**config.mk**
```make
export PLATFORM = ihp-sg13g2
export DESIGN_NAME = led_row_scheduler
export DESIGN_NICKNAME = d
export VERILOG_FILES = /design/src/rtl/led_row_scheduler.sv
export SDC_FILE = /design/constraint.sdc
export NUM_CORES = 1
export LEC_CHECK = 0
export BUFFER_PORTS_ARGS = -buffer_cell sg13g2_buf_2
export CORE_MARGIN = 20
export CORE_UTILIZATION = 51
export DETAILED_ROUTE_END_ITERATION = 12
export PLACE_DENSITY = 0.77
export SYNTH_ARGS = -nofsm -noshare
export SYNTH_HDL_FRONTEND = slang
export SYNTH_SLANG_ARGS = --single-unit
```
**constraint.sdc**
```tcl
create_clock -name clock -period 0.9 [get_ports clock]
set_input_delay 0.18 -clock clock [delete_from_list [all_inputs] [get_ports clock]]
set_output_delay 0.18 -clock clock [all_outputs]
set_load 0.05 [all_outputs]
```
**src/rtl/led_row_scheduler.sv**
```systemverilog
// TLC5941 row sequencer for the NX4 panel: one DC load after reset,
// then GS rows displayed while the next row is shifted in the background.
module led_row_scheduler #(
    parameter int NUM_ROWS  = 8,
    parameter int GS_BITS   = 576,
    parameter int DC_BITS   = 288,
    parameter int GS_CYCLES = 4096,
    localparam int W  = (NUM_ROWS > 1) ? $clog2(NUM_ROWS) : 1,
    localparam int CW = (GS_CYCLES > 1) ? $clog2(GS_CYCLES) : 1
) (
    input  logic         clock,
    input  logic         reset,
    input  logic         gsclk_tick,
    input  logic         dc_reload,
    input  logic         shift_done,
    output logic         shift_start,
    output logic [9:0]   shift_len,
    output logic [W-1:0] shift_row,
    output logic         led_mode,
    output logic         led_blank,
    output logic         led_xlat,
    output logic [W-1:0] row_sel,
    output logic         frame_done,
    output logic         underrun
);

    localparam logic [9:0]    DC_LEN   = 10'(DC_BITS);
    localparam logic [9:0]    GS_LEN   = 10'(GS_BITS);
    localparam logic [W-1:0]  LAST_ROW = W'(NUM_ROWS - 1);
    localparam logic [CW-1:0] CNT_END  = CW'(GS_CYCLES - 1);

    typedef enum logic [2:0] {
        DC_SHIFT,
        DC_LATCH,
        PRELOAD,
        SWAP_B,
        SWAP_X,
        DISPLAY,
        STALL
    } state_t;

    state_t        state_q, state_d;
    logic          cmd_pend_q, cmd_pend_d;
    logic          done_seen_q, done_seen_d;
    logic          reload_q, reload_d;
    logic [CW-1:0] cnt_q, cnt_d;

    logic          start_d;
    logic [9:0]    len_d;
    logic [W-1:0]  row_d;
    logic          mode_d;
    logic          blank_d;
    logic          xlat_d;
    logic [W-1:0]  rsel_d;
    logic          frame_d;
    logic          under_d;

    logic          done_ok;
    logic          period_end;
    logic [W-1:0]  next_row;

    // A done pulse only counts for an outstanding command whose start
    // pulse has already been seen by the shifter.
    assign done_ok    = cmd_pend_q && !shift_start && shift_done;
    assign period_end = gsclk_tick && (cnt_q == CNT_END);
    assign next_row   = (row_sel == LAST_ROW) ? '0 : row_sel + 1'b1;

    // State and all outputs are registered so reset lands on the next edge.
    always_ff @(posedge clock) begin
        if (reset) begin
            state_q     <= DC_SHIFT;
            cmd_pend_q  <= 1'b0;
            done_seen_q <= 1'b0;
            reload_q    <= 1'b0;
            cnt_q       <= '0;
            shift_start <= 1'b0;
            shift_len   <= '0;
            shift_row   <= '0;
            led_mode    <= 1'b0;
            led_blank   <= 1'b1;
            led_xlat    <= 1'b0;
            row_sel     <= '0;
            frame_done  <= 1'b0;
            underrun    <= 1'b0;
        end else begin
            state_q     <= state_d;
            cmd_pend_q  <= cmd_pend_d;
            done_seen_q <= done_seen_d;
            reload_q    <= reload_d;
            cnt_q       <= cnt_d;
            shift_start <= start_d;
            shift_len   <= len_d;
            shift_row   <= row_d;
            led_mode    <= mode_d;
            led_blank   <= blank_d;
            led_xlat    <= xlat_d;
            row_sel     <= rsel_d;
            frame_done  <= frame_d;
            underrun    <= under_d;
        end
    end

    // Next-state and next-output logic; pulses default low, levels hold.
    always_comb begin
        state_d     = state_q;
        cmd_pend_d  = cmd_pend_q;
        done_seen_d = done_seen_q;
        reload_d    = reload_q | dc_reload;
        cnt_d       = cnt_q;
        start_d     = 1'b0;
        len_d       = shift_len;
        row_d       = shift_row;
        mode_d      = led_mode;
        blank_d     = led_blank;
        xlat_d      = 1'b0;
        rsel_d      = row_sel;
        frame_d     = 1'b0;
        under_d     = underrun;

        if (done_ok) begin
            cmd_pend_d = 1'b0;
        end

        unique case (state_q)
            DC_SHIFT: begin
                blank_d = 1'b1;
                mode_d  = 1'b1;
                if (!cmd_pend_q) begin
                    start_d    = 1'b1;
                    len_d      = DC_LEN;
                    cmd_pend_d = 1'b1;
                end else if (done_ok) begin
                    state_d = DC_LATCH;
                    xlat_d  = 1'b1;
                end
            end
            DC_LATCH: begin
                state_d = PRELOAD;
                mode_d  = 1'b0;
            end
            PRELOAD: begin
                // shift_row already names the row to load: 0 after
                // reset, or the row pending when a DC reload cut in.
                if (!cmd_pend_q) begin
                    start_d    = 1'b1;
                    len_d      = GS_LEN;
                    cmd_pend_d = 1'b1;
                end else if (done_ok) begin
                    state_d = SWAP_B;
                end
            end
            SWAP_B: begin
                state_d = SWAP_X;
                blank_d = 1'b1;
                xlat_d  = 1'b1;
                rsel_d  = shift_row;
                frame_d = (shift_row == LAST_ROW);
            end
            SWAP_X: begin
                state_d     = DISPLAY;
                blank_d     = 1'b0;
                cnt_d       = '0;
                start_d     = 1'b1;
                len_d       = GS_LEN;
                row_d       = next_row;
                cmd_pend_d  = 1'b1;
                done_seen_d = 1'b0;
            end
            DISPLAY: begin
                if (gsclk_tick) begin
                    cnt_d = cnt_q + 1'b1;
                end
                if (done_ok) begin
                    done_seen_d = 1'b1;
                end
                if (period_end) begin
                    blank_d = 1'b1;
                    if (reload_q) begin
                        // The next row is re-shifted after the DC load,
                        // so any done for it is dropped here.
                        state_d     = DC_SHIFT;
                        reload_d    = 1'b0;
                        cmd_pend_d  = 1'b0;
                        done_seen_d = 1'b0;
                    end else if (done_seen_q || done_ok) begin
                        state_d = SWAP_B;
                    end else begin
                        state_d = STALL;
                        under_d = 1'b1;
                    end
                end
            end
            STALL: begin
                blank_d = 1'b1;
                if (done_ok) begin
                    state_d = SWAP_B;
                end
            end
            default: begin
                state_d = DC_SHIFT;
            end
        endcase
    end

endmodule
```
* Yosys cells after proc, flatten, opt, wreduce, memory -nomap -nowiden
Index checks and enable logic that the tools add are counted.
** Storage, ports and cells
- Bits of input ports :: 5
- Logic and storage cells :: 88
- Register bits :: 40
- Output and inout port bits :: 22
** Cells by class
- Add/sub/neg operators :: 2
- Eq/ne operators :: 16
- Mux-type cells :: 34
- Reductions and logical operators :: 18
- Bitwise operators :: 4
** Operators by type and width (count)
- one-hot mux 10 bit (3 select lines) :: 1
- 2-to-1 mux 3 bit :: 8
- one-hot mux 12 bit (2 select lines) :: 1
- one-hot mux 3 bit (7 select lines) :: 1
- 2-to-1 mux 10 bit :: 2
- == test 3 bit (second input constant) :: 5
- 2-to-1 mux 1 bit :: 14
- inequality test 2 bit (second input constant) :: 7
- adder 12 x 1 -> 12 bit (second input constant) :: 1
- == test 12 bit (second input constant) :: 1
- 2-to-1 mux 12 bit :: 1
- one-hot mux 1 bit (2 select lines) :: 4
- AND reduction 4 bit :: 2
- == test 3 x 2 -> 1 bit (second input constant) :: 2
- one-hot mux 1 bit (3 select lines) :: 2
- nonzero test 3 bit :: 2
- AND reduction 2 bit :: 2
- nonzero test 2 bit :: 2
- OR reduction 2 bit :: 2
- adder 3 x 1 -> 3 bit (second input constant) :: 1
- == test 3 x 1 -> 1 bit (second input constant) :: 1
- logical AND 1 bit :: 3
- logical NOT 3 bit :: 1
- inverter 1 bit :: 3
- other kinds (5) :: 5

* Logic depth before layout (Yosys ltp)
Gate-level depths: netlist of run 1.
- Depth in word-level cells :: 8
- Depth in mapped cells :: 6
- Gate-level depth less buffers :: 4

* Least setup slack after synthesis of run 1
No wires, ideal clock.
- Kind :: flip-flop to flip-flop
- Start point :: register state_q[2]
- End point :: register cnt_q[9]
- Setup time :: 0.126 ns
- Setup slack :: -0.149 ns
- Data required time :: 0.774 ns
- Arrival time :: 0.923 ns
- Path buffers :: 2
- Period minus slack after synthesis :: 1.049 ns
- Stages on the path, launching flop included :: 7
- Cell sequence :: dfrbpq_1 -> buf_8 -> nand3b_1 -> or4_1 -> buf_4 -> or3_1 -> a21oi_1
** On the way
- Cells in the longest elaborated chain, start to end :: 3
- Elaborated cells between the ends (all ways) :: 6
- Classes of those cells :: 3 x eq/ne; 1 x mux; 2 x reduce/logical
** Ends and longest elaborated chain
- start, declared :: line 42 : state_t state_q, state_d;
- start signal, assigned :: line 86 : state_q <= state_d;
- == test 3 bit :: line 124 : unique case (state_q)
- inequality test 2 bit (no source line) / nonzero test 2 bit (equally long branches)
- AND reduction 2 bit (no source line)
- end signal, assigned :: line 90 : cnt_q <= cnt_d;
- end, declared :: line 46 : logic [CW-1:0] cnt_q, cnt_d;
Several ways; a longest one is shown, not always the timed one.
A chain may end at the register's enable or synchronous reset.

* Worst setup path in the final report of run 1
- Start point :: register cnt_q[4]
- End point :: register state_q[2]
** On the way
- Cells in the longest elaborated chain, start to end :: 4
** Ends and longest elaborated chain
- == test 12 bit :: line 65 : assign period_end = gsclk_tick && (cnt_q == CNT_END);
- logical AND 1 bit :: line 65
- inequality test 2 bit (no source line)
- AND reduction 4 bit (no source line)
No other way between the ends.

==> results of run 1 <==
## power by group through the flow
stage / clock, mW / combinational, mW / sequential [mW]
floorplan: 0 / 0.138 / 2.02
global placement: 0 / 0.234 / 1.99
detailed placement: 0 / 0.235 / 1.99
CTS: 0.830 / 0.250 / 1.96
global route: 0.901 / 0.299 / 1.97
finish: 0.828 / 0.279 / 1.97
## registers in the layout, indices dropped and copies added (netlist names)
name and cells:
cmd_pend_q 1, cnt_q 12, done_seen_q 1, frame_done 1
led_blank 1, led_mode 1, led_xlat 1, reload_q 1
row_sel 3, shift_len 2, shift_row 3, shift_start 1
state_q 3, underrun 1
## worst min-delay path by stage
stage	start	slack [ns]	cells past startpoint	end
6_report	dc_reload	0.21	3	reload_q
4_1_cts	dc_reload	0.18	3	reload_q
5_1_grt	dc_reload	0.21	3	reload_q
3_5_place_dp	underrun	0.29	2	underrun
2_1_floorplan	cnt_q[0]	0.27	2	cnt_q[0]
3_3_place_gp	underrun	0.29	2	underrun
## cell type report
class	instances	area share (%)
clock buffers	16	4.02
inverters	11	1.73
multi-input cells	136	32.8
flip-flops and latches	32	35.1
tie cells	38	6.11
repair buffers	91	20.3
## layer usage
metal	up-vias	routed length [um]	track usage [%]
Metal4	3	652	0
Metal2	842	3860	16.5
Metal5	-	17	0
Metal1	902	-	-
Metal3	88	3000	9.82
## worst register-to-register path, stage delays in order (launching register included)
cell and delay, ns:
dfrbpq_2 0.19, nand3_1 0.10, buf_4 0.10, nor4_2 0.13, buf_2 0.14, buf_1 0.10, buf_1 0.08, a221oi_1 0.08
## through the flow
step           instance area, um^2  utilization, %  instances
5_1_grt                       4510            80.8        324
3_5_place_dp                  3870            69.3        292
4_1_cts                       4300            77.0        322
6_report                      4510            80.8        324
2_1_floorplan                 3390               -        235
3_3_place_gp                  3870            69.3        292
## layout by cell type (no fill, tap or decap), drive strengths merged
cell,Yosys,layout
buf,18,107
tiehi,1,32
dfrbpq,32,32
a21oi,19,19
nor2,18,18
nor3,16,16
nand2,15,15
o21ai,11,11
inv,11,11
nand3,7,7
xnor2,7,7
and2,6,6
tielo,1,6
nor2b,5,5
nand3b,4,4
or3,4,4
nand2b,4,4
nand4,3,3
nor4,3,3
a221oi,3,3
a21o,3,3
or2,3,3
mux2,2,2
or4,1,1
xor2,1,1
and3,1,1
## timing repair
action / 4_1_cts / 5_1_grt
setup endpoints to repair: 27 / 31
setup buffers: 16 / 4
pin swaps: 13 / 16
hold endpoints to repair: 0 / 0
gates resized for setup: 28 / 40
## cells by family (layout without fill, tap and decap cells)
| kind of cell | count (synthesis) | count (layout) |
|---|---|---|
| mux | 2 | 2 |
| simple gates | 90 | 90 |
| flops | 32 | 32 |
| buf+inv | 29 | 118 |
| compound gates | 36 | 36 |
| other cells | 2 | 38 |
| xor+xnor | 8 | 8 |
==> impl_metrics.tcl, run 1 <==
set metrics [dict create \
    switching_share_pct 18.5 \
    clockBufferDepth 2 \
    critPathLaunchType "register" \
    reg2reg_slack_ns -0.16 \
    drc 0 \
    cp.depth 7 \
    status "finished, violations left" \
    synth_largest_area_cell "dfrbpq_1" \
    leakagePower_nw 99.5 \
    synthFlopType "dfrbpq_1" \
    cts.sinks 32 \
    grt_pass1_wl_um 9910 \
    clkLatencyLatePin_ns 0.22 \
    grt_setup_unrepaired "true" \
    cp_slowest_cell "dfrbpq_2" \
    drtAntennaViolNets 0 \
    diodes 0 \
    h-tree-depth 3 \
    io_pins 27 \
    clk_pin_slew_ns 0.04 \
    drt_iter0_drc 130 \
    required_ns 0.99 \
    die_area_um2 14000 \
    port-buffer-count 20 \
    synth.most_common_cell "dfrbpq_1" \
    p_int_mw 2.51 \
    synth_comb_area_leader "simple AND/OR/NAND/NOR gates" \
    num_rows 19 \
    crit_end "state_q[2]" \
    synth_compound_area_share_pct 11.3 \
    wl_per_cell_um 23.2 \
    final.setup_skew_ns 0.00902 \
    tightest_slew_ns 0.175 \
    cts_tree "built" \
    r2r-end "state_q[2]" \
    crit_type "register to register" \
    dp_hpwl_um 4390 \
    synthTopCellsByCount "32 x dfrbpq_1, 19 x a21oi_1, 18 x nor2_1, 16 x nor3_1" \
    p_comb_share_pct 9.1 \
    fp.dieH_um 118 \
    muxShareOfSynthArea_pct 1.16 \
    detailedPlace.worstSlack_ns -0.138 \
    power.share.clock_pct 26.9 \
    fin_ws_ns -0.160 \
    ys_ff_latch 32 \
    ys_seq_area_share_pct 50.2 \
    hold_ws_ns 0.212 \
    wl_um 7530 \
    peakVddDrop_mv 4.64 \
    hold_viol 0 \
    maxCapViolCount 0 \
    cp.arrival_ns 1.15 \
    postSynthCellCount 199 \
    end_kind "register" \
    r2r_cells 7 \
    vias_per_cell 5.66 \
    rr_startpoint "cnt_q[4]" \
    crit_chain "nand3_1, buf_4, nor4_2, buf_2, buf_1, buf_1, a221oi_1" \
    nFillCells 212 \
    num_vias 1835 \
    track_usage_pct 6.36 \
    cts-root-buf "buf_4" \
    hold_class "input pin to register" \
    slew-limit-headroom_pct 93.0 \
    power_density_nw_per_um2 681 \
    die_w_um 118 \
    cts_buffers 9 \
    synthSimpleGateAreaFrac_pct 26.2 \
    fmax_mhz 944 \
    crit_fanout 6 \
    cp_common_cell "buf_1" \
    ctsHoldBuffers 0 \
    worstSetupStartpoint "cnt_q[4]" \
    register_area_um2 1580 \
    grt_antenna_before_repair 0 \
    core_region_area_um2 5580 \
    pwr-share-seq_pct 64.0 \
    area_growth_pct 44.7 \
    n_tap_cell 0 \
    gp_congestion 0.494 \
    fin_crit_ns 1.06 \
    drive_gt1_share_pct 30.2 \
    syn_area_um2 3120 \
    crit_family "buffers and inverters" \
    finalSetupTns_ns -1.83 \
    grt-ovfl-total 0 \
    synth-xor-area-share_pct 3.72 \
    yosys_warnings 1 \
    avgSynthCellArea_um2 15.7 \
    drt-pass1-iter-count 4 \
    drv_fanout 0 \
    grt_pass1_vias 1735 \
    synthDistinctLibCells 30 \
    grt_max_degree 9 \
    initial_core_util_pct 55.9 \
    synth_top_area_share_pct 50.2 \
    cp_num_buf_inv 4 \
    drv_slew 0 \
    multi_input_area_um2 1480 \
    synthTopCellsByArea "dfrbpq_1 50%, a21oi_1 5.5%, nor3_1 4.7%, nor2_1 4.2%, buf_1 3.5%" \
    nNetsFinal 324 \
    setup_viol 20 \
    violations "setup timing" \
    finalCritPeriodShare_pct 118 \
    switching_power_mw 0.568 \
    max_stage_delay_ns 0.19 \
    finalPower_mw 3.07 \
]
(Power assumes the default switching activity.)
==> run 2: changes to the inputs <==
--- a/config.mk
+++ b/config.mk
@@ -8,8 +8,10 @@
 export BUFFER_PORTS_ARGS = -buffer_cell sg13g2_buf_2
 export CORE_MARGIN = 20
 export CORE_UTILIZATION = 51
+export CTS_BUF_LIST = sg13g2_buf_8 sg13g2_buf_16
 export DETAILED_ROUTE_END_ITERATION = 12
 export PLACE_DENSITY = 0.77
+export SETUP_SLACK_MARGIN = 0.02
 export SYNTH_ARGS = -nofsm -noshare
 export SYNTH_HDL_FRONTEND = slang
 export SYNTH_SLANG_ARGS = --single-unit
==> run 2 against run 1 <==
  * The flow still finishes with violations (setup timing)
  * First-iteration DRC count decreased by 25%
  * Register-to-register slack barely moved
  * Critical path depth decreased by 1
  * Highest routed layer unchanged
  * Clock skew decreased by 0.0046 ns
  * Largest power group unchanged
==> impl_metrics.tcl, run 2 (synthesis results as in run 1) <==
set metrics [dict create \
    num_rows 19 \
    fin_util_pct 81.8 \
    drive_gt1_share_pct 31.1 \
    fmax_mhz 948 \
    clkLatencyLatePin_ns 0.17 \
    hold_ws_ns 0.255 \
    maxCapViolCount 0 \
    hold_depth 3 \
    cp_common_cell "buf_4" \
    worstHoldStart "dc_reload" \
    grt-ovfl-total 0 \
    ctsHoldBuffers 0 \
    finalCritPeriodShare_pct 117 \
    cp_slowest_cell "dfrbpq_2" \
    violations "setup timing" \
    min_to "reload_q" \
    n_tap_cell 0 \
    status "finished, violations left" \
    grt_setup_unrepaired "true" \
    r2r-end "state_q[0]" \
    p_comb_share_pct 8.1 \
    stdcell_count 322 \
    drt-metal2-wl_um 3490 \
    cts-root-buf "buf_8" \
    r2r_cells 6 \
    cts.sinks 32 \
    switching_share_pct 17.6 \
    hold_class "input pin to register" \
    largest_reg_flops 12 \
    power.share.clock_pct 33.8 \
    final_cell_mix "44 x buf_1, 34 x buf_2, 32 x tiehi" \
    cts_tree "built" \
    clockBufferDepth 2 \
    wl_per_cell_um 21.3 \
    max_stage_delay_ns 0.18 \
    nNetsFinal 325 \
    grt_pass1_wl_um 9820 \
    drt-pass1-iter-count 4 \
    num_vias 1743 \
    grt_max_degree 9 \
    wl_um 6860 \
    drt_iter0_drc 97 \
    area_growth_pct 46.5 \
    io_pins 27 \
    regMostFlops "cnt_q" \
    diodes 0 \
    peakVddDrop_mv 4.63 \
    leakagePower_nw 101 \
    crit_type "register to register" \
    fin_ws_ns -0.155 \
    dp_hpwl_um 4350 \
    drtAntennaViolNets 0 \
    dp.cells 295 \
    critPathLaunchType "register" \
    hold_viol 0 \
    reg2reg_slack_ns -0.16 \
    initial_core_util_pct 55.9 \
    cp.arrival_ns 1.09 \
    required_ns 0.93 \
    drc 0 \
    cts_buffers 9 \
    detailedPlace.worstSlack_ns -0.0872 \
    drv_fanout 0 \
    setup_viol 18 \
    drv_slew 0 \
    grt_pass1_vias 1680 \
    finalPower_mw 3.40 \
    tightest_slew_ns 0.178 \
    h-tree-depth 3 \
    final_common_cell "buf_1" \
    dr_wl_metal4_um 395 \
    core_region_area_um2 5580 \
    p_int_mw 2.80 \
    grt_antenna_before_repair 0 \
    gp_congestion 0.487 \
    fin_crit_ns 1.06 \
    power_density_nw_per_um2 744 \
    die_w_um 118 \
    crit_chain "nand3_1, buf_4, nor4_2, buf_4, nor2b_1, a221oi_1" \
    fp.dieH_um 118 \
    final.setup_skew_ns 0.00443 \
    die_area_um2 14000 \
    clk_pin_slew_ns 0.03 \
    rr_startpoint "cnt_q[4]" \
    vias_per_cell 5.41 \
    pwr-share-seq_pct 58.0 \
    crit_fanout 7 \
    port-buffer-count 20 \
    track_usage_pct 6.25 \
    slew-limit-headroom_pct 92.9 \
    end_kind "register" \
    dr_wl_metal3_um 2950 \
    switching_power_mw 0.600 \
]
## run 2: changes by cell type in the layout (fill, tap and decap cells not counted), moves of 2 or more
| cell | previous run | this run |
|---|---|---|
| inv_1 | 9 | 14 |
| nand2_2 | 4 | 7 |
| nor2_2 | 10 | 7 |
| nor3_1 | 10 | 8 |
| buf_8 | 8 | 19 |
| buf_1 | 51 | 44 |
| buf_4 | 12 | 4 |
| nor3_2 | 6 | 8 |
| nor2_1 | 8 | 11 |
| nand2_1 | 11 | 8 |
## run 2: per-layer routing
metal	vias to the layer above	part of all wire [%]	track usage, %
Metal1	901	-	-
Metal2	776	51	16.0
Metal3	64	43	9.74
Metal4	2	5.8	0.102
Metal5	-	0.35	0
## run 2: how the worst max path moves through the flow
stage,startpoint,to
3_5_place_dp,cnt_q[9],cnt_q[11]
5_1_grt,cnt_q[5],state_q[0]
4_1_cts,cnt_q[3],cmd_pend_q
3_3_place_gp,gsclk_tick,cnt_q[11]
2_1_floorplan,state_q[2],cnt_q[9]
6_report,cnt_q[4],state_q[0]
## run 2: timing repair
action / in CTS / in global routing
setup buffers: 9 / 8
endpoints found under the setup margin: 28 / 30
gates cloned: 0 / 0
resized for setup: 31 / 38
pin swaps: 14 / 17
## run 2: metrics by stage
stage | instance area (um^2) | TNS [ns]
2_1_floorplan | 3390 | -0.577
3_3_place_gp | 3850 | -1.04
3_5_place_dp | 3850 | -1.10
4_1_cts | 4340 | -0.601
5_1_grt | 4570 | -2.84
6_report | 4570 | -1.57
## run 2: power groups by stage
stage / clock network, mW / logic [mW] / registers [mW]
floorplan: 0 / 0.138 / 2.02
global placement: 0 / 0.225 / 1.99
detailed placement: 0 / 0.229 / 1.99
CTS: 1.17 / 0.252 / 1.97
global route: 1.22 / 0.297 / 1.98
finish: 1.15 / 0.277 / 1.97
## run 2: final cells by class
cell class	instances	area [um^2]
Clock inverter	4	21.8
Tie cell	38	276
Inverter	11	61.7
Timing Repair Buffer	92	922
Sequential cell	32	1580
Multi-Input combinational cell	136	1500
Fill cell	203	1010
Clock buffer	9	212
## run 2: critical path: cells and delay by family (launching register included)
| family | cells | cell delay, ns |
|---|---|---|
| buffers and inverters | 2 | 0.27 |
| DFF | 1 | 0.18 |
| AOI/OAI and AO/OA | 1 | 0.08 |
| and+or+nand+nor | 3 | 0.38 |
==> run 3: changes to the inputs <==
--- a/config.mk
+++ b/config.mk
@@ -5,6 +5,7 @@
 export SDC_FILE = /design/constraint.sdc
 export NUM_CORES = 1
 export LEC_CHECK = 0
+export ABC_AREA = 1
 export BUFFER_PORTS_ARGS = -buffer_cell sg13g2_buf_2
 export CORE_MARGIN = 20
 export CORE_UTILIZATION = 51
==> run 3 against run 2 <==
  * The run still ends with setup timing unresolved
  * Power increased by 55%
  * Routed wire length increased by 2.2%
  * Worst hold slack got worse by 0.043 ns
  * Clock power about the same
==> impl_metrics.tcl, run 3 <==
set metrics [dict create \
    nFillCells 198 \
    io_pins 27 \
    cp_num_buf_inv 2 \
    cts.sinks 32 \
    clkLatencyLatePin_ns 0.17 \
    fp.dieH_um 116 \
    drt-pass1-iter-count 4 \
    largest_reg_flops 12 \
    vias_per_cell 5.31 \
    final_cell_mix "50 x buf_1, 32 x tiehi, 31 x buf_2" \
    wl_per_cell_um 21.1 \
    core_region_area_um2 5410 \
    final.setup_skew_ns 0.00500 \
    cp.depth 7 \
    maxCapViolCount 0 \
    grt_max_degree 9 \
    required_ns 0.94 \
    crit_chain "nand3_1, nor2_2, nand4_1, buf_4, buf_2, o21ai_1, a21oi_1" \
    crit_type "register to register" \
    gp_congestion 0.519 \
    ctsHoldBuffers 0 \
    clk_pin_slew_ns 0.03 \
    grt-ovfl-total 0 \
    placed_area_um2 3740 \
    port-buffer-count 20 \
    cts-root-buf "buf_8" \
    tightest_slew_ns 0.179 \
    drv_slew 0 \
    yosys_warnings 1 \
    hold_depth 3 \
    max_stage_delay_ns 0.19 \
    fmax_mhz 936 \
    track_usage_pct 6.46 \
    grt_pass1_wl_um 9630 \
    diodes 0 \
    num_vias 1762 \
    n_tap_cell 0 \
    drtAntennaViolNets 0 \
    drv_fanout 0 \
    critPathLaunchType "register" \
    h-tree-depth 3 \
    fin_ws_ns -0.168 \
    drt_iter0_drc 123 \
    area_growth_pct 52.8 \
    die_area_um2 13400 \
    synth_largest_area_cell "dfrbpq_1" \
    violations "setup timing" \
    synth.most_common_cell "dfrbpq_1" \
    regMostFlops "cnt_q" \
    crit_family "simple AND/OR/NAND/NOR gates" \
    cts_tree "built" \
    clockBufferDepth 2 \
    end_kind "register" \
    hold_viol 0 \
    final_common_cell "buf_1" \
    avgSynthCellArea_um2 14.8 \
    multi_input_area_um2 1340 \
    fin_util_pct 82.6 \
    nNetsFinal 332 \
    detailedPlace.worstSlack_ns -0.180 \
    ys_seq_area_share_pct 53.6 \
    syn_area_um2 2920 \
    initial_core_util_pct 54.0 \
    num_rows 19 \
    finalCritPeriodShare_pct 119 \
    grt_antenna_before_repair 0 \
    ys_ff_latch 32 \
    crit_fanout 4 \
    synthDistinctLibCells 26 \
    status "finished, violations left" \
    r2r_cells 7 \
    synthTopCellsByArea "dfrbpq_1 54%, nor2_1 7.4%, nand2_1 5.5%, a21oi_1 5.0%, o21ai_1 4.7%" \
    register_area_um2 1580 \
    grt_pass1_vias 1606 \
    fin_crit_ns 1.07 \
    reg2reg_slack_ns -0.17 \
    dp_hpwl_um 4170 \
    setup_viol 26 \
    wl_um 7010 \
    drive_gt1_share_pct 34.6 \
    cts_buffers 9 \
    leakagePower_nw 95.6 \
    die_w_um 116 \
    grt_setup_unrepaired "true" \
    postSynthCellCount 197 \
    final_cell_area_um2 4470 \
    drc 0 \
    synthFlopType "dfrbpq_1" \
    cp_slowest_cell "dfrbpq_1" \
    synthTopCellsByCount "32 x dfrbpq_1, 30 x nor2_1, 22 x nand2_1, 20 x inv_1, 16 x a21oi_1" \
    cp.arrival_ns 1.11 \
    slew-limit-headroom_pct 92.9 \
    synth_top_area_share_pct 53.6 \
    peakVddDrop_mv 21.1 \
    power_density_nw_per_um2 1180 \
    hold_class "input pin to register" \
]
-- run 3: kinds of logic (layout without fill, tap and decap cells) --
kind of cell	count (synthesis)	in the layout	synth area share (%)
and+or+nand+nor	97	97	28.2
AOI/OAI and AO/OA	33	33	10.4
DFF	32	32	53.6
buffers and inverters	32	131	6.82
other	2	38	0.496
xor gates and xnor gates	1	1	0.496
-- run 3: metrics by stage --
step	std cells	setup TNS (ns)	total power, mW	hold WS [ns]
2_1_floorplan	233	-0.818	3.21	0.239
3_3_place_gp	299	-1.24	3.67	0.275
3_5_place_dp	299	-1.56	3.69	0.289
4_1_cts	324	-0.877	4.99	0.204
5_1_grt	332	-3.75	5.48	0.219
6_report	332	-2.00	5.28	0.212
-- run 3: area by class of cell --
type,instances,share of cell area [%]
Clock inverter,7,0.853
Tie cell,38,6.17
Timing Repair Buffer,92,19.4
Sequential cell,32,35.3
Clock buffer,9,4.75
Multi-Input combinational cell,131,29.9
Inverter,23,3.61
-- run 3: path summary, 6_finish.rpt --
kind         startpoint          to
max            cnt_q[2]  cmd_pend_q
min           dc_reload    reload_q
max reg2reg    cnt_q[2]  cmd_pend_q
min reg2reg    led_mode    led_mode
-- run 3: report_power, final --
part | internal [mW] | total [mW] | switching (mW)
clock | 0.756 | 1.18 | 0.427
sequential | 2.23 | 2.33 | 0.108
combinational | 0.699 | 1.76 | 1.06
total | 3.68 | 5.28 | 1.60
-- run 3: repair_timing --
item,4_1_cts,5_1_grt
setup endpoints to repair,27,30
gates cloned,0,0
setup buffers,10,11
resized for setup,28,50
pin swaps,10,23
-- run 3: worst min-delay path: stages --
cell	delay, ns
buf_2	0.06
nor2_1	0.06
nor3_1	0.05
-- run 3: per-layer routing --
| layer | up-vias | wire (um) | GRT usage [%] | share of wire [%] |
|---|---|---|---|---|
| Metal1 | 886 | - | - | - |
| Metal2 | 796 | 3750 | 17.3 | 53 |
| Metal3 | 80 | 2770 | 9.54 | 40 |
| Metal4 | 0 | 491 | 0 | 7.0 |
| Metal5 | - | 0 | 0 | 0 |
